### src/rtl/dac_sample_scheduler.sv
// Sample-rate scheduler for the 8-bit parallel DAC: programmable slot divider,
// DAC_CLK strobe generation and two-producer arbitration with underrun hold.
//
// state | meaning
// ------+---------------------------------------------------------------
// IDLE  | enable low: counter parked at 0, strobe low, no readys, code held
// RUN   | counting slots 0..div_q; transfer or underrun on the tick cycle
module dac_sample_scheduler #(
  parameter int         DIV_W     = 16,
  parameter logic [7:0] IDLE_CODE = 8'h80,
  parameter int         UNDER_W   = 8
) (
  input  logic               clock,
  input  logic               reset,
  input  logic               enable,
  input  logic [DIV_W-1:0]   rate_div,
  input  logic               rr_mode,
  input  logic [7:0]         in0_data,
  input  logic               in0_valid,
  output logic               in0_ready,
  input  logic [7:0]         in1_data,
  input  logic               in1_valid,
  output logic               in1_ready,
  output logic [7:0]         out_dac_data,
  output logic               out_dac_clk,
  output logic [1:0]         out_grant,
  output logic [UNDER_W-1:0] out_underrun
);

  typedef enum logic {ST_IDLE = 1'b0, ST_RUN = 1'b1} state_t;

  state_t             state_q, state_d;
  logic [DIV_W-1:0]   cnt_q, cnt_d;
  logic [DIV_W-1:0]   div_q, div_d;
  logic [7:0]         dac_data_q, dac_data_d;
  logic               dac_clk_q, dac_clk_d;
  logic [1:0]         grant_q, grant_d;
  logic               last_q, last_d;   // 1 = ch1 won the last granted slot
  logic [UNDER_W-1:0] under_q, under_d;

  logic [DIV_W-1:0] rate_eff;
  logic [DIV_W:0]   half;
  logic             tick;
  logic             pick0;
  logic             pick1;

  assign rate_eff = (rate_div == '0) ? {{(DIV_W-1){1'b0}}, 1'b1} : rate_div;
  assign half     = ({1'b0, div_q} + 1'b1) >> 1;
  assign tick     = (state_q == ST_RUN) && enable && (cnt_q == div_q);

  // ch0 wins unless ch1 alone is valid, or round-robin says it is ch1's turn
  assign pick0 = in0_valid && (!in1_valid || !rr_mode || last_q);
  assign pick1 = in1_valid && !pick0;

  always_ff @(posedge clock or negedge reset) begin
    if (!reset) begin
      state_q    <= ST_IDLE;
      cnt_q      <= '0;
      div_q      <= {{(DIV_W-1){1'b0}}, 1'b1};
      dac_data_q <= IDLE_CODE;
      dac_clk_q  <= 1'b0;
      grant_q    <= 2'b00;
      last_q     <= 1'b1;
      under_q    <= '0;
    end else begin
      state_q    <= state_d;
      cnt_q      <= cnt_d;
      div_q      <= div_d;
      dac_data_q <= dac_data_d;
      dac_clk_q  <= dac_clk_d;
      grant_q    <= grant_d;
      last_q     <= last_d;
      under_q    <= under_d;
    end
  end

  always_comb begin
    state_d = state_q;
    case (state_q)
      ST_IDLE: if (enable)  state_d = ST_RUN;
      ST_RUN:  if (!enable) state_d = ST_IDLE;
      default: state_d = ST_IDLE;
    endcase
  end

  always_comb begin
    cnt_d      = cnt_q;
    div_d      = div_q;
    dac_data_d = dac_data_q;
    grant_d    = grant_q;
    last_d     = last_q;
    under_d    = under_q;
    in0_ready  = tick && pick0;
    in1_ready  = tick && pick1;

    if (state_q == ST_IDLE) begin
      cnt_d = '0;
      if (enable) div_d = rate_eff;
    end else if (!enable) begin
      cnt_d = '0;
    end else if (tick) begin
      cnt_d = '0;
      div_d = rate_eff;
      if (pick0) begin
        dac_data_d = in0_data;
        grant_d    = 2'b01;
        last_d     = 1'b0;
      end else if (pick1) begin
        dac_data_d = in1_data;
        grant_d    = 2'b10;
        last_d     = 1'b1;
      end else begin
        grant_d = 2'b00;
        if (under_q != '1) under_d = under_q + 1'b1;
      end
    end else begin
      cnt_d = cnt_q + 1'b1;
    end

    // strobe follows the counter value it will hold next, so it is low at slot start
    dac_clk_d = (state_d == ST_RUN) && ({1'b0, cnt_d} >= half);
  end

  assign out_dac_data = dac_data_q;
  assign out_dac_clk  = dac_clk_q;
  assign out_grant    = grant_q;
  assign out_underrun = under_q;

endmodule
### config.mk
export PLATFORM = ihp-sg13g2
export DESIGN_NAME = dac_sample_scheduler
export DESIGN_NICKNAME = d
export VERILOG_FILES = /design/src/rtl/dac_sample_scheduler.sv
export SDC_FILE = /design/constraint.sdc
export NUM_CORES = 1
export LEC_CHECK = 0
export BUFFER_PORTS_ARGS = -buffer_cell sg13g2_buf_4
export CORE_MARGIN = 20
export CORE_UTILIZATION = 40
export DETAILED_ROUTE_END_ITERATION = 6
export GPL_TIMING_DRIVEN = 0
export PLACE_DENSITY_LB_ADDON = 0.2
export SYNTH_ARGS = -nofsm -noshare
export SYNTH_HDL_FRONTEND = slang
export SYNTH_SLANG_ARGS = --single-unit
### constraint.sdc
create_clock -name clock -period 4.1 [get_ports clock]
set_clock_uncertainty 0.1 [all_clocks]
set_input_delay 0.615 -clock clock [delete_from_list [all_inputs] [get_ports clock]]
set_output_delay 0.615 -clock clock [all_outputs]
set_load 0.01 [all_outputs]
==> impl_metrics.csv, run 1 <==
group,metric,value,unit
timing,slew_viol_final,0,
cts,cts_buffers,9,
global_route,grt_pass1_wl,22.73,mm
place,place_congestion,0.5003,
final_layout,mostFrequentLayoutCells,"buf_4, dfrbpq_1, nand2_1",
cts,cts_tree,"built",
timing,fin_crit,2.463,ns
cts,clk_latency,0.24,ns
timing,fanout_violations,0,
worst_hold_path,whs_path_depth,1,
timing,final.setup.worst_slack,1.637,ns
global_route,grt_pass1_vias,3476,
final_layout,n_fill_cell,961,
final_layout,area_growth,17.12,%
routing,drc,0,
final_layout,mostFrequentLayoutCell,"buf_4",
routing,vias,3340,
floorplanning,die_w,170.7,um
timing,grt_setup_unrepaired,"no",
global_route,overflow,0,
yosys,synth_area_leaders,"dfrbpq_1, xnor2_1, mux2_1, nand2_1, nor2_1",
yosys,yosysTopAreaCell,"dfrbpq_1",
yosys,avgSynthCellArea,15.50,um^2
yosys,ys_types,37,
critical_path,rr_startpoint,"div_q[4]$_DFFE_PN0P_",
final_layout,final_cells,536,
final_layout,nNetsFinal,573,
critical_path,r2r_end,"out_dac_clk$_DFF_PN0_",
cts,cts_resized,0,
power,switching_share,19.83,%
critical_path,r2r_slack,1.67,ns
cts,hold_buffers,0,
routing,first_pass_iters,4,
outcome,outcome,"finished clean",
floorplanning,start_util,42.12,%
yosys,yosysTopAreaCellShare,37.99,%
yosys,synth_warnings,1,
power,finalPower,1.123,mW
timing,hold_viol,0,
final_layout,n_antenna_cell,0,
yosys,dominantRegCellSynth,"dfrbpq_1",
power,p_per_area,140.3,nW/um^2
floorplanning,die_y,170.7,um
timing,tns,0,ns
power,p_leak,558.5,nW
floorplanning,core,16230,um^2
timing,worst_slew_pin_slew,0.3825,ns
worst_hold_path,min_from,"out_underrun[3]$_DFFE_PN0P_",
place,port_buffers,58,
cts,postCtsSetupBuffers,0,
worst_hold_path,min-delay-path-class,"reg2reg",
place,place_inst,524,
global_route,grtUsageTotal,6.874,%
timing,fmax,406.1,MHz
job,maxCapViolations,0,
power,internal_power,0.9000,mW
critical_path,rr_worst_depth,12,
cts,cts_max_level,3,
routing,drtIter0Drc,209,
power,pwr-share-comb,16.9,%
power,clockPowerShare,18.1,%
floorplanning,io_pins,59,
power,p_seq_share,65.0,%
cts,clock_path_buffers,2,
power,ir_worst_vdd,2.235,mV
final_layout,drive_above_1_share,19.40,%
yosys,synthesis.area,6835,um^2
critical_path,required,3.38,ns
place,hpwl,11.50,mm
critical_path,crit_arrival,1.75,ns
yosys,ys_seq_area_share,37.99,%
cts,cts-root-buf,"buf_4",
cts,path_clk_slew,0.06,ns
yosys,ys_ff_latch,53,
yosys,syn_inst,441,
floorplanning,n_tap_cell,0,
routing,ant_nets,0,
critical_path,path_max_fanout,8,
critical_path,crit_type,"reg2out",
timing,finalSetupViolations,0,
critical_path,crit_path_end_kind,"output port",
global_route,antenna_found_initial,0,
place,place_ws,1.664,ns
cts,cts_num_sinks,53,
floorplanning,rows,33,
yosys,syn_nets,479,
critical_path,start_kind,"register",
floorplanning,dieArea,29140,um^2
routing,wirelength,14.35,mm
worst_hold_path,hold_end,"out_underrun[3]$_DFFE_PN0P_",
timing,period_share,60.06,%
power,switchingPower,0.2227,mW
global_route,grt_max_degree,9,
timing,relSlewSlack,84.74,%
routing,drt-wirelength-per-cell,26.77,um
routing,via_per_inst,6.231,
-- cell type report --
| class | instances | area (um^2) | share of cell area [%] |
|---|---|---|---|
| plain buffers | 38 | 537.1 | 6.709 |
| clock buffers | 9 | 130.6 | 1.632 |
| clock inverters | 3 | 16.33 | 0.2040 |
| inverters | 22 | 127.0 | 1.587 |
| multi-input cells | 328 | 3574 | 44.65 |
| flip-flops and latches | 53 | 2596 | 32.43 |
| repair buffers | 83 | 1023 | 12.78 |
-- Yosys cell counts (13+ instances only) --
cell      number
dfrbpq_1      53
nand2_1       42
xnor2_1       36
nor2_1        33
mux2_1        26
o21ai_1       26
nand3_1       22
a21oi_1       20
inv_1         20
nor3_1        20
buf_2         14
nand2b_1      14
buf_1         13
nand4_1       13
-- sequential cells by signal, summed over array words and instances (netlist names) --
| register | cells |
|---|---|
| out_underrun | 8 |
| last_q | 1 |
| out_grant | 2 |
| cnt_q | 16 |
| state_q | 1 |
| out_dac_clk | 1 |
| out_dac_data | 8 |
| div_q | 16 |
-- power by group through the flow --
stage / clock network, mW / logic (mW) / registers, mW
floorplan: 0 / 0.128 / 0.739
global placement: 0 / 0.179 / 0.740
detailed placement: 0 / 0.188 / 0.741
CTS: 0.213 / 0.189 / 0.730
global route: 0.233 / 0.207 / 0.730
finish: 0.203 / 0.189 / 0.731
-- cell families after synthesis --
kind of cell,synth area share (%)
and+or+nand+nor,26.15
AOI/OAI and AO/OA,9.474
buffers and inverters,9.716
DFF,37.99
xor gates and xnor gates,9.769
muxes,6.902
-- worst max-delay path by stage --
stage,cells past startpoint,from,endpoint,slack [ns]
2_1_floorplan,10,enable,out_dac_clk$_DFF_PN0_,2.21
3_3_place_gp,11,enable,out_dac_clk$_DFF_PN0_,1.87
3_5_place_dp,14,div_q[8]$_DFFE_PN0P_,out_dac_clk$_DFF_PN0_,1.66
4_1_cts,9,div_q[8]$_DFFE_PN0P_,in0_ready,1.60
5_1_grt,9,div_q[8]$_DFFE_PN0P_,in0_ready,1.47
6_report,9,div_q[8]$_DFFE_PN0P_,in0_ready,1.64
-- per-stage QoR --
stage | hold slack, ns | cell area, um^2 | util, %
after floorplan | 0.1757 | 6835 | -
after global placement | 0.1864 | 7677 | 47.31
after detailed placement | 0.1879 | 7858 | 48.43
after CTS | 0.2040 | 8005 | 49.33
after global routing | 0.2245 | 8005 | 49.33
final | 0.1988 | 8005 | 49.33
-- critical path: stages, from the launching register on --
cell	delay (ns)
dfrbpq_1	0.20
buf_8	0.07
buf_1	0.18
xnor2_1	0.15
nand4_1	0.14
nor4_2	0.28
and3_1	0.18
buf_2	0.10
and2_1	0.11
buf_4	0.10
-- routing by layer --
metal | vias to the layer above | wire length, um | share of wire [%] | track usage (%)
Metal5 | - | 0 | 0 | 0
Metal4 | 0 | 334 | 2.3 | 0
Metal3 | 59 | 6209 | 43 | 10.66
Metal2 | 1539 | 7807 | 54 | 17.66
Metal1 | 1742 | - | - | -
No activity file was read; power rests on OpenSTA's default activity.
==> run 2: changes to the inputs <==
==> constraint.sdc (replaced) <==
create_clock -name clock -period 2.25 [get_ports clock]
set_clock_uncertainty 0.1 [all_clocks]
set_input_delay 0.3375 -clock clock [delete_from_list [all_inputs] [get_ports clock]]
set_output_delay 0.3375 -clock clock [all_outputs]
set_load 0.01 [all_outputs]
==> impl_metrics.csv, run 2 (same netlist as run 1, synthesis figures left out) <==
group,metric,value,unit
place,place_inst,524,
global_route,antenna_found_initial,0,
cts,path_clk_slew,0.05,ns
floorplanning,die_w,170.7,um
routing,wirelength,14.70,mm
final_layout,final_util,50.89,%
timing,fanout_violations,0,
global_route,overflow,0,
floorplanning,io_pins,59,
floorplanning,n_tap_cell,0,
critical_path,slowest_stage,"xor2_1",
cts,clock_path_buffers,2,
power,p_per_area,248.9,nW/um^2
cts,cts-root-buf,"buf_4",
cts,cts_tree,"built",
timing,finalSetupViolations,0,
routing,drc,0,
final_layout,area_growth,20.81,%
global_route,grtUsageTotal,6.922,%
timing,hold_viol,0,
cts,cts_max_level,3,
critical_path,cp_cell_sequence,"buf_2 -> buf_2 -> nand4_1 -> buf_4 -> nor4_2 -> xor2_1 -> a221oi_1 -> nor4_2 -> or3_1 -> nand4_1 -> a21o_1 -> a221oi_1 -> nand3b_1",
floorplanning,rows,33,
critical_path,crit_cells,13,
floorplanning,start_util,42.12,%
timing,period_share,94.71,%
routing,via_per_inst,6.210,
final_layout,final_cells,557,
routing,wl_metal4,475,um
final_layout,top_regs,"cnt_q x16, div_q x16",
power,pwr-share-comb,17.1,%
job,maxCapViolations,0,
critical_path,crit_path_end_kind,"register",
routing,first_pass_iters,4,
floorplanning,core,16230,um^2
final_layout,n_antenna_cell,0,
timing,slew_viol_final,0,
floorplanning,die_y,170.7,um
floorplanning,dieArea,29140,um^2
power,finalPower,2.056,mW
cts,hold_buffers,0,
worst_hold_path,whs_path_depth,1,
cts,clk_latency,0.25,ns
timing,fin_crit,2.131,ns
power,p_leak,545.2,nW
critical_path,crit_type,"reg2reg",
critical_path,critPathTopFamily,"simple AND/OR/NAND/NOR gates",
timing,worst_slew_pin_slew,0.3600,ns
final_layout,mostFrequentLayoutCells,"buf_4, dfrbpq_1, buf_1",
critical_path,crit_arrival,2.16,ns
final_layout,nNetsFinal,594,
final_layout,n_fill_cell,952,
final_layout,drive_above_1_share,22.98,%
cts,cts_buffers,9,
place,place_congestion,0.5003,
cts,cts_num_sinks,53,
worst_hold_path,min-delay-path-class,"in2reg",
timing,holdWs,0.09371,ns
routing,drtIter0Drc,253,
routing,wl_metal3,6.289,mm
routing,ant_nets,0,
critical_path,crit_buf_inv,3,
place,hpwl,11.50,mm
outcome,outcome,"finished clean",
critical_path,start_kind,"register",
global_route,grt_max_degree,9,
critical_path,path_max_fanout,8,
global_route,grt_pass1_wl,22.88,mm
routing,drt-wirelength-per-cell,26.40,um
power,ir_worst_vdd,4.072,mV
routing,metal2_length,7.938,mm
critical_path,required,2.28,ns
global_route,grt_pass1_vias,3494,
final_layout,mostFrequentLayoutCell,"buf_4",
power,p_seq_share,64.7,%
timing,fmax,469.2,MHz
critical_path,max_stage_delay,0.20,ns
power,switchingPower,0.4104,mW
timing,relSlewSlack,85.64,%
place,port_buffers,58,
critical_path,rr_worst_depth,13,
power,switching_share,19.96,%
power,internal_power,1.645,mW
routing,vias,3459,
power,clockPowerShare,18.1,%
run 2: power by group through the flow:
stage,Sequential [mW],Clock [mW],Combinational [mW]
floorplan,1.35,0,0.233
global placement,1.35,0,0.327
detailed placement,1.35,0,0.343
CTS,1.33,0.387,0.345
global route,1.33,0.425,0.384
finish,1.33,0.372,0.352
run 2: worst paths after layout:
check	startpoint	slack, ns	end
setup / recovery	cnt_q[0]$_DFF_PN0_	0.12	out_dac_clk$_DFF_PN0_
hold / removal	enable	0.09	state_q$_DFF_PN0_
setup reg to reg	cnt_q[0]$_DFF_PN0_	0.12	out_dac_clk$_DFF_PN0_
hold reg to reg	out_underrun[3]$_DFFE_PN0P_	0.20	out_underrun[3]$_DFFE_PN0P_
max in group asynchronous	reset	1.10	div_q[11]$_DFFE_PN0P_
min in group asynchronous	reset	0.39	state_q$_DFF_PN0_
run 2: timing repair:
| action | 4_1_cts | 5_1_grt |
|---|---|---|
| pin swaps | 4 | 13 |
| gates resized for setup | 5 | 15 |
| endpoints found under the setup margin | 8 | 13 |
| setup buffers | 5 | 16 |
run 2: layout make-up:
type / count / area [um^2] / area share [%]
Multi-Input combinational cell: 328 / 3616 / 43.79
Sequential cell: 53 / 2596 / 31.44
Timing Repair Buffer: 104 / 1228 / 14.88
Buffer: 38 / 542.5 / 6.570
Clock buffer: 9 / 130.6 / 1.582
Inverter: 22 / 127.0 / 1.538
Clock inverter: 3 / 16.33 / 0.1978
run 2: stage by stage:
step	instance area (um^2)	TNS (ns)	worst slack [ns]
2_1_floorplan	6835	0	0.4035
3_3_place_gp	7677	0	0.08110
3_5_place_dp	7858	-0.1916	-0.1856
4_1_cts	8061	0	0.001636
5_1_grt	8257	-0.002525	-0.002525
6_report	8257	0	0.1189
run 2: routing by layer:
metal,vias up,global-route usage [%],part of all wire [%]
Metal1,1787,-,-
Metal2,1580,17.80,54
Metal3,92,10.72,43
Metal4,0,0,3.2
Metal5,-,0,0
run 2: worst register-to-register path, stage delays in order, from the launching register on:
cell and delay, ns:
dfrbpq_1 0.18, buf_2 0.07, buf_2 0.12, nand4_1 0.11
buf_4 0.14, nor4_2 0.20, xor2_1 0.20, a221oi_1 0.13
nor4_2 0.14, or3_1 0.13, nand4_1 0.10, a21o_1 0.17
a221oi_1 0.14, nand3b_1 0.10
==> run 3: changes to the inputs <==
--- a/config.mk
+++ b/config.mk
@@ -6,6 +6,7 @@
 export NUM_CORES = 1
 export LEC_CHECK = 0
 export BUFFER_PORTS_ARGS = -buffer_cell sg13g2_buf_4
+export CAP_MARGIN = 20
 export CORE_MARGIN = 20
 export CORE_UTILIZATION = 40
 export DETAILED_ROUTE_END_ITERATION = 6
==> constraint.sdc (replaced) <==
create_clock -name clock -period 1.84 [get_ports clock]
set_clock_uncertainty 0.1 [all_clocks]
set_input_delay 0.276 -clock clock [delete_from_list [all_inputs] [get_ports clock]]
set_output_delay 0.276 -clock clock [all_outputs]
set_load 0.01 [all_outputs]
==> impl_metrics.csv, run 3 (same netlist as run 1, synthesis figures left out) <==
group,metric,value,unit
floorplanning,start_util,42.12,%
global_route,gr-usage-metal3,10.94,%
timing,relSlewSlack,89.41,%
timing,period_share,111.1,%
critical_path,max_stage_delay,0.22,ns
global_route,antenna_found_initial,0,
power,switching_share,19.73,%
timing,hold_viol,0,
routing,via_per_inst,6.107,
worst_hold_path,min_from,"enable",
timing,worst_slew_pin_slew,0.2656,ns
critical_path,crit_path_end_kind,"register",
floorplanning,rows,33,
floorplanning,die_w,170.7,um
final_layout,area_growth,27.61,%
global_route,use_metal2,18.50,%
timing,finalSetupViolations,4,
cts,cts_tree,"built",
critical_path,crit_type,"reg2reg",
routing,drc,0,
outcome,violations,"setup timing",
timing,fmax,489.3,MHz
routing,drtIter0Drc,200,
global_route,grtUsageTotal,7.135,%
cts,path_clk_slew,0.05,ns
critical_path,crit_buf_inv,5,
final_layout,design_area,8722,um^2
final_layout,top_regs,"cnt_q x16, div_q x16",
power,p_per_area,293.1,nW/um^2
critical_path,required,1.86,ns
critical_path,startpoint,"div_q[4]$_DFFE_PN0P_",
timing,final.setup.worst_slack,-0.2039,ns
routing,metal2_length,8.046,mm
job,maxCapViolations,0,
final_layout,n_antenna_cell,0,
critical_path,start_kind,"register",
timing,holdWs,0.04192,ns
critical_path,crit_arrival,2.06,ns
floorplanning,core,16230,um^2
place,hpwl,11.47,mm
cts,hold_buffers,0,
worst_hold_path,min-delay-path-class,"in2reg",
outcome,outcome,"finished, violations left",
global_route,grt_pass1_wl,23.83,mm
global_route,grt_util_metal4,0,%
routing,drt-wirelength-per-cell,25.84,um
timing,slew_viol_final,0,
final_layout,final_cells,589,
final_layout,mostFrequentLayoutCell,"buf_4",
global_route,overflow,0,
cts,cts-root-buf,"buf_4",
global_route,grt_max_degree,9,
power,switchingPower,0.5044,mW
critical_path,critPathTopFamily,"simple AND/OR/NAND/NOR gates",
routing,wirelength,15.22,mm
floorplanning,die_y,170.7,um
routing,wl_metal3,6.442,mm
place,place_congestion,0.5163,
critical_path,cp_cell_sequence,"buf_16 -> buf_4 -> nand3_1 -> buf_2 -> nor4_2 -> buf_2 -> buf_1 -> nand3_1 -> nand2_1 -> or4_1 -> a22oi_1 -> a221oi_1 -> and3_1 -> a221oi_1 -> nand3b_1",
final_layout,nNetsFinal,622,
critical_path,path_max_fanout,8,
cts,cts_buffers,9,
power,clockPowerShare,18.7,%
final_layout,drive_above_1_share,27.50,%
place,port_buffers,58,
place,place_inst,524,
place,placed_area,7862,um^2
cts,clk_latency,0.23,ns
floorplanning,dieArea,29140,um^2
timing,fin_crit,2.044,ns
final_layout,mostFrequentLayoutCells,"buf_4, buf_1, dfrbpq_1",
floorplanning,io_pins,59,
power,ir_worst_vdd,3.047,mV
critical_path,r2r_slack,-0.20,ns
routing,vias,3597,
cts,cts_num_sinks,53,
power,p_seq_share,64.1,%
routing,wl_metal4,695,um
routing,first_pass_iters,4,
cts,clock_path_buffers,2,
timing,fanout_violations,0,
power,p_leak,524.3,nW
timing,grt_setup_unrepaired,"yes",
floorplanning,n_tap_cell,0,
critical_path,rr_startpoint,"div_q[4]$_DFFE_PN0P_",
global_route,busiest_layer,"Metal2",
cts,cts_max_level,3,
critical_path,slowest_stage,"dfrbpq_2",
routing,ant_nets,0,
power,pwr-share-comb,17.1,%
global_route,grt_pass1_vias,3712,
power,internal_power,2.052,mW
## run 3: area by class of cell
class	count	area [um^2]
flip-flops and latches	53	2618
multi-input cells	328	3645
repair buffers	143	1725
inverters	22	128.8
clock inverters	3	16.33
fillers	946	7504
plain buffers	27	428.2
clock buffers	13	159.7
## run 3: repair_timing
item,4_1_cts,5_1_grt
setup endpoints to repair,41,38
pin swaps,28,29
setup buffers,46,20
resized for setup,59,31
## run 3: per-stage QoR
step	power [mW]	TNS (ns)	util (%)	setup slack, ns
after global placement	2.048	-1.982	47.33	-0.3402
after CTS	2.562	-1.153	52.43	-0.1970
after floorplan	1.933	0	-	0.005280
final	2.557	-0.3105	53.75	-0.2039
after global routing	2.655	-2.273	53.75	-0.3078
after detailed placement	2.069	-8.944	48.45	-0.5318
## run 3: per-layer routing
layer   share of wire, %  vias up
Metal5              0.24        -
Metal3                42      117
Metal1                 -     1855
Metal4               4.6        5
Metal2                53     1620
## run 3: power groups by stage
stage	Clock, mW	Combinational, mW	Sequential, mW
floorplan	0	0.285	1.65
global placement	0	0.397	1.65
detailed placement	0	0.417	1.65
CTS	0.500	0.425	1.64
global route	0.542	0.473	1.64
finish	0.479	0.438	1.64
## run 3: final timing paths
check | endpoint | cells after the start
min in group asynchronous | out_underrun[7]$_DFFE_PN0P_ | 2
max | out_dac_clk$_DFF_PN0_ | 15
max in group asynchronous | div_q[13]$_DFFE_PN0P_ | 4
min | state_q$_DFF_PN0_ | 1
max reg2reg | out_dac_clk$_DFF_PN0_ | 15
min reg2reg | out_underrun[6]$_DFFE_PN0P_ | 1
